$ cat config.mk
export PLATFORM = asap7
export DESIGN_NAME = xor_reduce_unit
export DESIGN_NICKNAME = d
export VERILOG_FILES = /design/src/rtl/xor_reduce_unit.sv
export SDC_FILE = /design/constraint.sdc
export NUM_CORES = 1
export LEC_CHECK = 0
export BUFFER_PORTS_ARGS = -buffer_cell BUFx2_ASAP7_75t_R
export CORE_UTILIZATION = 58
export CORNER = BC
export CTS_CLUSTER_SIZE = 14
export DETAILED_ROUTE_END_ITERATION = 7
export HOLD_SLACK_MARGIN = 10.0
export PLACE_DENSITY = 0.88
export RECOVER_POWER = 25
export SLEW_MARGIN = 20
export SYNTH_ARGS = -nofsm -noshare
export SYNTH_HDL_FRONTEND = slang
export SYNTH_SLANG_ARGS = --single-unit
$ cat constraint.sdc
# times in ps, capacitances in fF
create_clock -name clk -period 320 [get_ports clk]
set_input_delay 32 -clock clk [delete_from_list [all_inputs] [get_ports clk]]
set_output_delay 32 -clock clk [all_outputs]
set_load 5 [all_outputs]
$ cat src/rtl/xor_reduce_unit.sv
// xor_reduce_unit: reduces a packet of WIDTH-bit words, received over a
// valid/ready stream, with a selectable bitwise operator (XOR/XNOR/AND/OR).
// The result, its parity, the beat count and an overflow flag are presented
// on a registered valid/ready output port. Between packets there is one
// bubble cycle, spent in DONE while the result is handed over.
module xor_reduce_unit #(
  parameter  int WIDTH     = 8,
  parameter  int MAX_WORDS = 16,
  localparam int CW        = $clog2(MAX_WORDS + 1)
) (
  input  logic             clk,
  input  logic             rst,
  input  logic             in_valid,
  output logic             in_ready,
  input  logic [WIDTH-1:0] in_data,
  input  logic             in_last,
  input  logic [1:0]       mode,
  output logic             out_valid,
  input  logic             out_ready,
  output logic [WIDTH-1:0] out_data,
  output logic             out_parity,
  output logic [CW-1:0]    out_count,
  output logic             out_overflow
);

  typedef enum logic [1:0] {
    ST_IDLE  = 2'b00,
    ST_ACCUM = 2'b01,
    ST_DONE  = 2'b10
  } state_t;

  localparam logic [CW-1:0] LP_MAX_WORDS = CW'(MAX_WORDS);

  // Bitwise combine of the running value with a new word.
  function automatic logic [WIDTH-1:0] f_op(input logic [1:0]       op_sel,
                                            input logic [WIDTH-1:0] a,
                                            input logic [WIDTH-1:0] b);
    logic [WIDTH-1:0] res;
    case (op_sel)
      2'b00:   res = a ^ b;
      2'b01:   res = ~(a ^ b);
      2'b10:   res = a & b;
      2'b11:   res = a | b;
      default: res = a ^ b;
    endcase
    return res;
  endfunction

  // Even/odd parity of a word: 1 when the number of ones is odd.
  function automatic logic f_parity(input logic [WIDTH-1:0] d);
    return ^d;
  endfunction

  state_t           r_state;
  state_t           w_state_nxt;
  logic [WIDTH-1:0] r_acc;
  logic [WIDTH-1:0] w_acc_nxt;
  logic [CW-1:0]    r_count;
  logic [CW-1:0]    w_count_nxt;
  logic [CW-1:0]    w_count_inc;
  logic [1:0]       r_mode;
  logic [1:0]       w_mode_nxt;
  logic             w_accept;
  logic             w_enter_done;
  logic             w_ovf_nxt;

  logic             r_out_valid;
  logic [WIDTH-1:0] r_out_data;
  logic             r_out_parity;
  logic [CW-1:0]    r_out_count;
  logic             r_out_overflow;

  // Ready is a pure function of state so it rises right after reset.
  assign in_ready    = (r_state != ST_DONE);
  assign w_accept    = in_valid & in_ready;
  assign w_count_inc = r_count + CW'(1);

  // Next-state and next-accumulator logic; defaults hold every register.
  always_comb begin
    w_state_nxt  = r_state;
    w_acc_nxt    = r_acc;
    w_count_nxt  = r_count;
    w_mode_nxt   = r_mode;
    w_enter_done = 1'b0;
    w_ovf_nxt    = 1'b0;
    case (r_state)
      ST_IDLE: begin
        if (w_accept) begin
          // First beat is loaded raw; the operator only applies from beat 2.
          w_acc_nxt   = in_data;
          w_count_nxt = CW'(1);
          w_mode_nxt  = mode;
          if (in_last || (MAX_WORDS == 1)) begin
            w_state_nxt  = ST_DONE;
            w_enter_done = 1'b1;
            w_ovf_nxt    = (MAX_WORDS == 1) && !in_last;
          end else begin
            w_state_nxt = ST_ACCUM;
          end
        end else begin
          w_state_nxt = ST_IDLE;
        end
      end
      ST_ACCUM: begin
        if (w_accept) begin
          w_acc_nxt   = f_op(r_mode, r_acc, in_data);
          w_count_nxt = w_count_inc;
          if (in_last || (w_count_inc == LP_MAX_WORDS)) begin
            w_state_nxt  = ST_DONE;
            w_enter_done = 1'b1;
            w_ovf_nxt    = (w_count_inc == LP_MAX_WORDS) && !in_last;
          end else begin
            w_state_nxt = ST_ACCUM;
          end
        end else begin
          w_state_nxt = ST_ACCUM;
        end
      end
      ST_DONE: begin
        if (out_ready) begin
          w_state_nxt = ST_IDLE;
        end else begin
          w_state_nxt = ST_DONE;
        end
      end
      default: begin
        w_state_nxt = ST_IDLE;
      end
    endcase
  end

  // State, accumulator and captured-result registers.
  always_ff @(posedge clk or posedge rst) begin
    if (rst) begin
      r_state        <= ST_IDLE;
      r_acc          <= '0;
      r_count        <= '0;
      r_mode         <= 2'b00;
      r_out_valid    <= 1'b0;
      r_out_data     <= '0;
      r_out_parity   <= 1'b0;
      r_out_count    <= '0;
      r_out_overflow <= 1'b0;
    end else begin
      r_state     <= w_state_nxt;
      r_acc       <= w_acc_nxt;
      r_count     <= w_count_nxt;
      r_mode      <= w_mode_nxt;
      r_out_valid <= (w_state_nxt == ST_DONE);
      // Result fields are frozen for the whole DONE residency.
      if (w_enter_done) begin
        r_out_data     <= w_acc_nxt;
        r_out_parity   <= f_parity(w_acc_nxt);
        r_out_count    <= w_count_nxt;
        r_out_overflow <= w_ovf_nxt;
      end
    end
  end

  assign out_valid    = r_out_valid;
  assign out_data     = r_out_data;
  assign out_parity   = r_out_parity;
  assign out_count    = r_out_count;
  assign out_overflow = r_out_overflow;

endmodule

==> results.json, run 1 <==
{
  "syn_area_um2": 32.2,
  "syn_inst": 236,
  "tritoncts": "done",
  "cp.required_ps": 344,
  "worst_pin_slew_ps": 200,
  "ys_types": 35,
  "drt-initial-drc-count": 42,
  "status": "completed",
  "yosysWarningCount": 1,
  "dp_slack_ps": 35.4,
  "cts_setup_buffers": 0,
  "end_kind": "flop",
  "cts_hold_buffers": 6,
  "grt_pass1_wl_um": 978,
  "num-nets-final": 320,
  "highest_layer": "M5",
  "start_kind": "flop",
  "grt_max_degree": 33,
  "dieArea_um2": 89.3,
  "firstDrtPassIters": 4,
  "h-tree-depth": 2,
  "grt_pass1_vias": 2228,
  "critical_path_class": "reg -> reg",
  "wl_per_cell_um": 1.65,
  "viasPerCell": 6.79,
  "final-instance-count-excl-fill": 360,
  "post_cts_resized": 0,
  "cts-root-buf": "BUFx2",
  "die_y_um": 9.45,
  "cts_buffers": 5,
  "clkLatencyLatePin_ps": 38,
  "fin_util_pct": 69.8,
  "tns_ps": 0,
  "ant_nets": 0,
  "ys_ff_latch": 32,
  "max_freq_mhz": 3420,
  "cts_buffer_depth": 2,
  "crit_path_max_fanout": 14,
  "ir_drop_uv": 3730,
  "drive_gt1_share_pct": 41.2,
  "hp-class": "in -> reg",
  "maxCapViolCount": 0,
  "n_antenna_cell": 0,
  "totalWireLength_um": 595,
  "setup_viol": 0,
  "arrival_ps": 316,
  "rsz0062_at_grt": "false",
  "dp.cells": 346,
  "wl_m3_um": 304,
  "start_util_pct": 59.7,
  "dp_hpwl_um": 444,
  "min_period_over_period_pct": 91.4,
  "place.gp.congestion": 0.528,
  "dieWidth_um": 9.45,
  "rows": 27,
  "clock-sinks": 32,
  "grt.overflow.total": 0,
  "syn2layout_area_growth_pct": 16.9,
  "wl_m4_um": 60,
  "skew_ps": 3.74,
  "setup_slack_ps": 27.6,
  "period_needed_ps": 292,
  "drv_slew": 0,
  "slew_headroom_pct": 37.4,
  "via_count": 2443,
  "hold_violations": 0,
  "pwr_density_cell_nw_per_um2": 18400,
  "wl_m2_um": 210,
  "hold_slack_ps": 18.0,
  "synth_seq_area_share_pct": 37.7,
  "leakage_nw": 18.7,
  "io_buffers": 31,
  "core_area_um2": 53.9,
  "drc": 0,
  "num_io_pins": 32,
  "path_clk_slew_ps": 23,
  "grt_use_total_pct": 8.39,
  "synth.avg_cell_area_um2": 0.136
}
-- kinds of logic after synthesis --
family                 share of synthesized area [%]
AO/OA/AOI/OAI                                   32.3
AND/OR/NAND/NOR                                 17.5
buffers and inverters                           10.4
flip-flops                                      37.7
XOR/XNOR                                        1.99
other                                          0.136
-- per-stage QoR --
step / cell area, µm² / power (mW)
floorplan: 33.6 / 0.547
global placement: 36.5 / 0.590
detailed placement: 36.5 / 0.594
CTS: 37.7 / 0.695
global route: 37.7 / 0.714
finish: 37.7 / 0.694
-- power by group --
| group | leakage (nW) | internal [mW] | switching [mW] | total, mW |
|---|---|---|---|---|
| sequential | 3.82 | 0.192 | 0.0469 | 0.239 |
| combinational | 14.3 | 0.175 | 0.178 | 0.353 |
| clock | 0.538 | 0.0477 | 0.0533 | 0.101 |
| total | 18.7 | 0.415 | 0.278 | 0.694 |
-- Yosys cell counts (all sizes together) --
cell type   n  area [µm²]
OAI21       9        1.05
OAI22       3       0.437
NAND2      13        1.20
XOR2        1       0.160
XNOR2       3       0.481
AO21       26        2.27
OR2         8       0.700
BUF        15        1.76
NOR3        5       0.802
AND2        1      0.0875
OA22        3       0.437
AOI211      2       0.350
AO221       2       0.306
AOI22       1       0.146
INV        36        1.57
TIEHI       1      0.0437
AOI21       4       0.467
OA21       32        3.27
NAND3       1       0.292
DFFASRHQN  32        12.1
OA211      11        1.28
OR3         3       0.262
AND4       15        1.63
OA222       1       0.175
AND3        2       0.175
NOR2        5       0.496
OA31        1       0.219
-- sequential cells by signal, summed over array words and instances, names as in the netlist --
| name | flops |
|---|---|
| out_overflow | 1 |
| out_valid | 1 |
| r_state | 1 |
| out_parity | 1 |
| r_count | 5 |
| out_data | 8 |
| out_count | 5 |
| r_mode | 2 |
| r_acc | 8 |
-- final timing paths --
kind / slack [ps] / endpoint / cells after the start / startpoint
max: 28 / out_parity$_DFFE_PP0P_ / 9 / r_mode[0]$_DFFE_PP0P_
min: 18 / r_mode[0]$_DFFE_PP0P_ / 3 / mode[0]
max reg2reg: 28 / out_parity$_DFFE_PP0P_ / 9 / r_mode[0]$_DFFE_PP0P_
min reg2reg: 43 / out_overflow$_DFFE_PP0P_ / 1 / out_overflow$_DFFE_PP0P_
max in group asynchronous: 245 / r_mode[0]$_DFFE_PP0P_ / 2 / rst
min in group asynchronous: 40 / out_overflow$_DFFE_PP0P_ / 2 / rst
-- worst max-delay path, stage by stage (launching register included) --
cell	delay, ps
DFFASRHQNx1	72
BUFx6f	29
AO21x1	16
OA211x2	25
OA22x2	22
OA211x2	30
OA211x2	25
OR3x1	26
AOI21x1	11
OA31x2	20
-- area by class of cell --
cell class / instances / area, µm²
fill: 321 / 16.3
tap: 54 / 1.57
inverter: 36 / 1.57
clock inverter: 1 / 0.0729
timing repair buffer: 46 / 3.54
tie: 32 / 1.40
multi-input combinational: 152 / 16.7
clock buffer: 7 / 0.671
sequential: 32 / 12.1
-- layer usage --
metal	vias to the layer above	global-route usage [%]
M2	1348	18.6
M7	-	0
M5	0	2.71
M4	29	2.31
M1	924	-
M6	0	0
M3	142	17.2
-- cells in the final DEF (no fill, tap or decap), types with 3 or more instances in the layout --
cell type,Yosys,final
AOI21x1,4,4
OAI22x1,3,3
OA211x2,11,11
DFFASRHQNx1,32,32
NOR2x1,4,4
OAI21x1,9,9
INVx1,36,36
OA21x2,32,32
AO21x1,26,26
OR3x1,3,3
TIEHIx1,1,32
BUFx3,0,8
AND4x1,8,8
BUFx2,5,43
OA22x2,3,3
OR2x2,8,8
NOR3x1,5,5
AND4x2,7,7
NAND2x1,12,12
XNOR2x2,3,3
(Power assumes the default switching activity.)
==> run 2: changes to the inputs <==
- ABC_AREA: not set -> 1
- CORE_UTILIZATION: 58 -> 59
- PLACE_DENSITY: 0.88 -> 0.89
==> run 2 against run 1 <==
Combinational power up 100%. Worst hold slack worse by 5.7 ps. Synthesized cell count up 8.1%. First-iteration DRC count up 29%. Register-to-register slack better by 27 ps. Routed wire length down 7.6%. Critical endpoint unchanged. Final area up 2.7%. Clock power down 13%. Area after synthesis up 3.7%. Largest cell class unchanged. Flip-flop and latch count unchanged. Via count down 7.9%.
==> results.json, run 2 <==
{
  "synth_common_cells": "44 x INVx1, 32 x DFFASRHQNx1, 32 x NOR2x1, 24 x AO21x1, 22 x NAND2x1",
  "yosysMostFrequentCell": "INVx1",
  "clock-sinks": 32,
  "layout.cells.most_common_list": "44 x INVx1, 42 x BUFx2, 32 x NOR2x1, 32 x DFFASRHQNx1, 32 x TIEHIx1",
  "leakage_nw": 18.8,
  "totalWireLength_um": 550,
  "dieArea_um2": 90.7,
  "max_freq_mhz": 3770,
  "maxCapViolCount": 0,
  "design_area_um2": 38.7,
  "drt-initial-drc-count": 54,
  "wl_per_cell_um": 1.47,
  "grt_use_total_pct": 7.85,
  "via_count": 2249,
  "start_kind": "flop",
  "drc": 0,
  "drive_gt1_share_pct": 26.5,
  "rows": 27,
  "syn_inst": 255,
  "hold_violations": 0,
  "syn_area_um2": 33.4,
  "setup_viol": 0,
  "cts_buffers": 5,
  "grt_max_degree": 33,
  "ys_ff_latch": 32,
  "core_area_um2": 54.3,
  "rsz0062_at_grt": "false",
  "end_kind": "flop",
  "viasPerCell": 6.00,
  "cts-root-buf": "BUFx2",
  "tns_ps": 0,
  "skew_ps": 3.80,
  "drv_slew": 0,
  "min_period_over_period_pct": 83.0,
  "ant_nets": 0,
  "cp.required_ps": 346,
  "tritoncts": "done",
  "status": "completed",
  "synth_area_leaders": "DFFASRHQNx1 36%, NOR2x1 8.4%, XOR2x2 6.7%, OAI21x1 6.6%, AO21x1 6.3%",
  "cpPeakStageDelay_ps": 66,
  "layout_commonest_cell": "INVx1",
  "place_area_um2": 37.6,
  "critPathSlowestCell": "DFFASRHQNx1",
  "hp-class": "in -> reg",
  "h-tree-depth": 2,
  "slew_headroom_pct": 36.0,
  "worstPathCellList": "INVx2, NOR2x2, AOI22x1, OAI21x1, XOR2x2, XOR2x1, NAND2x1, AOI21x1, OAI21x1, NAND2x1",
  "n_antenna_cell": 0,
  "path_clk_slew_ps": 27,
  "syn2layout_area_growth_pct": 15.8,
  "dp_hpwl_um": 423,
  "grt_pass1_vias": 2065,
  "cts_setup_buffers": 0,
  "period_needed_ps": 266,
  "io_buffers": 31,
  "pwr_density_cell_nw_per_um2": 28000,
  "async_flop_share_pct": 100,
  "synth_ff_type": "DFFASRHQNx1",
  "synth_top_area_cell": "DFFASRHQNx1",
  "grt.overflow.total": 0,
  "die_y_um": 9.52,
  "worst_pin_slew_ps": 205,
  "hold_slack_ps": 12.3,
  "grt_pass1_wl_um": 897,
  "synth_seq_area_share_pct": 36.3,
  "cts_buffer_depth": 2,
  "fillers": 296,
  "arrival_ps": 291,
  "start_util_pct": 61.5,
  "yosysTopAreaCellShare_pct": 36.3,
  "place.gp.congestion": 0.530,
  "ys_types": 26,
  "firstDrtPassIters": 3,
  "dieWidth_um": 9.52,
  "ir_drop_uv": 5570,
  "critical_path_class": "reg -> reg",
  "crit_path_max_fanout": 12,
  "clkLatencyLatePin_ps": 39,
  "num_io_pins": 32,
  "yosysWarningCount": 1,
  "num-nets-final": 335,
  "synth.avg_cell_area_um2": 0.131
}
-- run 2: changes by cell type after synthesis, moves of 11 or more --
cell,previous run,this run
NOR2x1,4,32
OA211x2,11,0
OA21x2,32,6
XOR2x2,1,14
-- run 2: final cells by class --
class                      count  area, µm²  share of cell area [%]
inverter                      47       2.10                    5.43
timing repair buffer          39       2.87                    7.43
clock inverter                 3      0.262                   0.679
tie                           32       1.40                    3.62
sequential                    32       12.1                    31.4
clock buffer                   5      0.365                   0.943
multi-input combinational    163       18.0                    46.5
tap                           54       1.57                    4.07
-- run 2: cell families after synthesis --
kind of cell,count (synthesis),share of synthesized area [%]
AOI/OAI and AO/OA,74,24.4
and+or+nand+nor,64,17.3
buffers and inverters,59,9.74
DFF,32,36.3
xor gates and xnor gates,25,12.1
other,1,0.131
-- run 2: layer usage --
metal	wire length [µm]	global-route usage (%)
M5	22	3.02
M3	250	14.5
M2	214	18.4
M4	62	2.71
M7	0	0
M6	0	0
-- run 2: final timing paths --
check | slack (ps) | end | start | cells after the start
min in group asynchronous | 35 | out_count[4]$_DFFE_PP0P_ | rst | 2
min reg2reg | 47 | out_overflow$_DFFE_PP0P_ | out_overflow$_DFFE_PP0P_ | 2
max reg2reg | 54 | out_parity$_DFFE_PP0P_ | r_state[0]$_DFF_PP0_ | 10
max | 54 | out_parity$_DFFE_PP0P_ | r_state[0]$_DFF_PP0_ | 10
min | 12 | r_acc[4]$_DFF_PP0_ | in_data[4] | 3
max in group asynchronous | 244 | r_mode[1]$_DFFE_PP0P_ | rst | 2
-- run 2: worst max-delay path, delay by kind of cell (launching register included) --
family / cells / cell delay, ps
AO/OA/AOI/OAI: 4 / 59
XOR/XNOR: 2 / 54
buffers and inverters: 1 / 23
flip-flops: 1 / 66
AND/OR/NAND/NOR: 3 / 46
-- run 2: where the power goes --
part | switching [mW] | total, mW | internal, mW | leakage [nW]
Sequential | 0.0657 | 0.278 | 0.212 | 3.53
Clock | 0.0603 | 0.0879 | 0.0276 | 0.413
Combinational | 0.390 | 0.717 | 0.326 | 14.8
-- run 2: per-stage QoR --
stage / utilization, % / total power, mW / instances / worst slack (ps)
detailed placement: 69.2 / 0.996 / 361 / 62.1
finish: 71.2 / 1.08 / 375 / 54.4
floorplan: - / 0.928 / 286 / 75.9
global placement: 69.2 / 0.989 / 361 / 66.8
global route: 71.2 / 1.12 / 375 / 46.0
CTS: 70.9 / 1.09 / 373 / 56.2
-- run 2: repair_timing --
item,CTS,global route
resized for setup,0,0
hold endpoints to repair,3,2
hold buffers,4,2
setup endpoints to repair,0,0
==> run 3: changes to the inputs <==
- ABC_AREA: 1 -> 0
- CORE_UTILIZATION: 59 -> 53
- PLACE_DENSITY: 0.89 -> 0.85
- clock period: 320 -> 242 ps (I/O delays scaled with it)
==> run 3 against run 2 <==
The run now ends with setup timing unresolved. Cell count increased by 8.0%. Clock skew increased by 0.43 ps. Total power decreased by 7.8%. Clock power increased by 59%. Core utilization about the same. Worst hold slack improved by 0.95 ps. Critical endpoint unchanged. Highest routed layer unchanged.
==> results.json, run 3 (synthesized netlist as in run 1, its figures left out) <==
{
  "status": "finished with violations",
  "violations": "setup timing",
  "setup_slack_ps": -24.6,
  "skew_ps": 4.23,
  "ir_drop_uv": 4540,
  "ant_nets": 0,
  "r2r_cells": 10,
  "via_count": 2585,
  "design_area_um2": 41.5,
  "setup_viol": 1,
  "slew_headroom_pct": 67.0,
  "rows": 28,
  "wl_per_cell_um": 1.64,
  "rsz0062_at_grt": "true",
  "dieWidth_um": 9.80,
  "grt_max_degree": 33,
  "drv_slew": 0,
  "clock-sinks": 32,
  "dieArea_um2": 95.9,
  "start_kind": "flop",
  "place_area_um2": 39.5,
  "cts_buffers": 5,
  "max_freq_mhz": 3750,
  "num_io_pins": 32,
  "hp-class": "in -> reg",
  "cts_buffer_depth": 2,
  "layout_commonest_cell": "BUFx2",
  "cp.required_ps": 268,
  "layout.cells.most_common_list": "47 x BUFx2, 44 x BUFx3, 36 x INVx1",
  "n_antenna_cell": 0,
  "worst_pin_slew_ps": 105,
  "crit_path_max_fanout": 8,
  "grt_pass1_wl_mm": 1.08,
  "cts-root-buf": "BUFx2",
  "post_cts_resized": 0,
  "period_needed_ps": 267,
  "path_clk_slew_ps": 28,
  "io_buffers": 31,
  "power_uw": 998,
  "clkLatencyLatePin_ps": 40,
  "viasPerCell": 6.38,
  "totalWireLength_um": 663,
  "arrival_ps": 292,
  "grt_pass1_vias": 2418,
  "tritoncts": "done",
  "firstDrtPassIters": 4,
  "rrSetupSlack_ps": -25,
  "place.gp.congestion": 0.546,
  "dp_hpwl_um": 497,
  "start_util_pct": 55.2,
  "critical_path_class": "reg -> reg",
  "dp.cells": 380,
  "drc": 0,
  "min_period_over_period_pct": 110,
  "grt.overflow.total": 0,
  "end_kind": "flop",
  "hold_depth": 4,
  "num-nets-final": 363,
  "core_area_um2": 58.4,
  "h-tree-depth": 2,
  "hold_violations": 0,
  "final-instance-count-excl-fill": 405,
  "pwr_density_cell_nw_per_um2": 24000,
  "grt_use_total_pct": 8.55,
  "die_y_um": 9.80,
  "drive_gt1_share_pct": 48.4,
  "maxCapViolCount": 0,
  "drt-initial-drc-count": 25,
  "syn2layout_area_growth_pct": 29.0,
  "leakage_nw": 22.1
}
[run 3: final timing paths]
kind	from	end
worst max-delay path	out_valid$_DFF_PP0_	out_parity$_DFFE_PP0P_
worst min-delay path	in_last	out_overflow$_DFFE_PP0P_
worst max register to register	out_valid$_DFF_PP0_	out_parity$_DFFE_PP0P_
worst min register to register	out_overflow$_DFFE_PP0P_	out_overflow$_DFFE_PP0P_
max in group asynchronous	rst	r_acc[5]$_DFF_PP0_
min in group asynchronous	rst	out_count[3]$_DFFE_PP0P_
[run 3: layer usage]
metal	wire length (µm)	vias to the layer above	GRT usage, %
M1	-	1010	-
M2	229	1395	18.7
M3	346	155	17.7
M4	61	25	2.47
M5	25	0	2.71
M6	0	0	0
M7	0	-	0
[run 3: through the flow]
step / setup TNS, ps / setup slack, ps / util [%] / hold slack, ps
after floorplan: -14.4 / -14.4 / - / 19.5
after global placement: -13.5 / -13.5 / 67.6 / 32.2
after detailed placement: -17.2 / -17.2 / 67.6 / 32.2
after CTS: -23.3 / -23.3 / 70.3 / 12.0
after global routing: -28.8 / -28.8 / 71.2 / 12.9
final: -24.6 / -24.6 / 71.2 / 13.3
[run 3: final cells by class]
type                            instances  area [µm²]
Sequential cell                        32        12.1
Clock inverter                          2       0.160
Tie cell                               32        1.40
Fill cell                             309        16.8
Multi-Input combinational cell        152        16.7
Clock buffer                            6       0.598
Inverter                               36        1.57
Tap cell                               56        1.63
Timing Repair Buffer                   89        7.35
[run 3: critical path, stage by stage (launching register included)]
cell,delay (ps)
DFFASRHQNx1,47
BUFx6f,18
NAND2x2,12
AOI21x1,31
BUFx3,21
OAI22x1,8
AO221x1,26
OA211x2,31
OR3x1,25
AOI21x1,10
OA31x2,19
[run 3: repair_timing]
item / 4_1_cts / 5_1_grt
hold buffers: 10 / 0
setup buffers: 1 / 6
endpoints found under the hold margin: 36 / 0
pin swaps: 0 / 5
endpoints found under the setup margin: 1 / 1
[run 3: power breakdown]
| group | internal, mW | leakage [nW] | total, mW | switching, mW |
|---|---|---|---|---|
| clock network | 0.0608 | 0.560 | 0.140 | 0.0789 |
| registers | 0.254 | 3.82 | 0.295 | 0.0410 |
| logic | 0.289 | 17.7 | 0.564 | 0.274 |
| total | 0.604 | 22.1 | 0.998 | 0.394 |
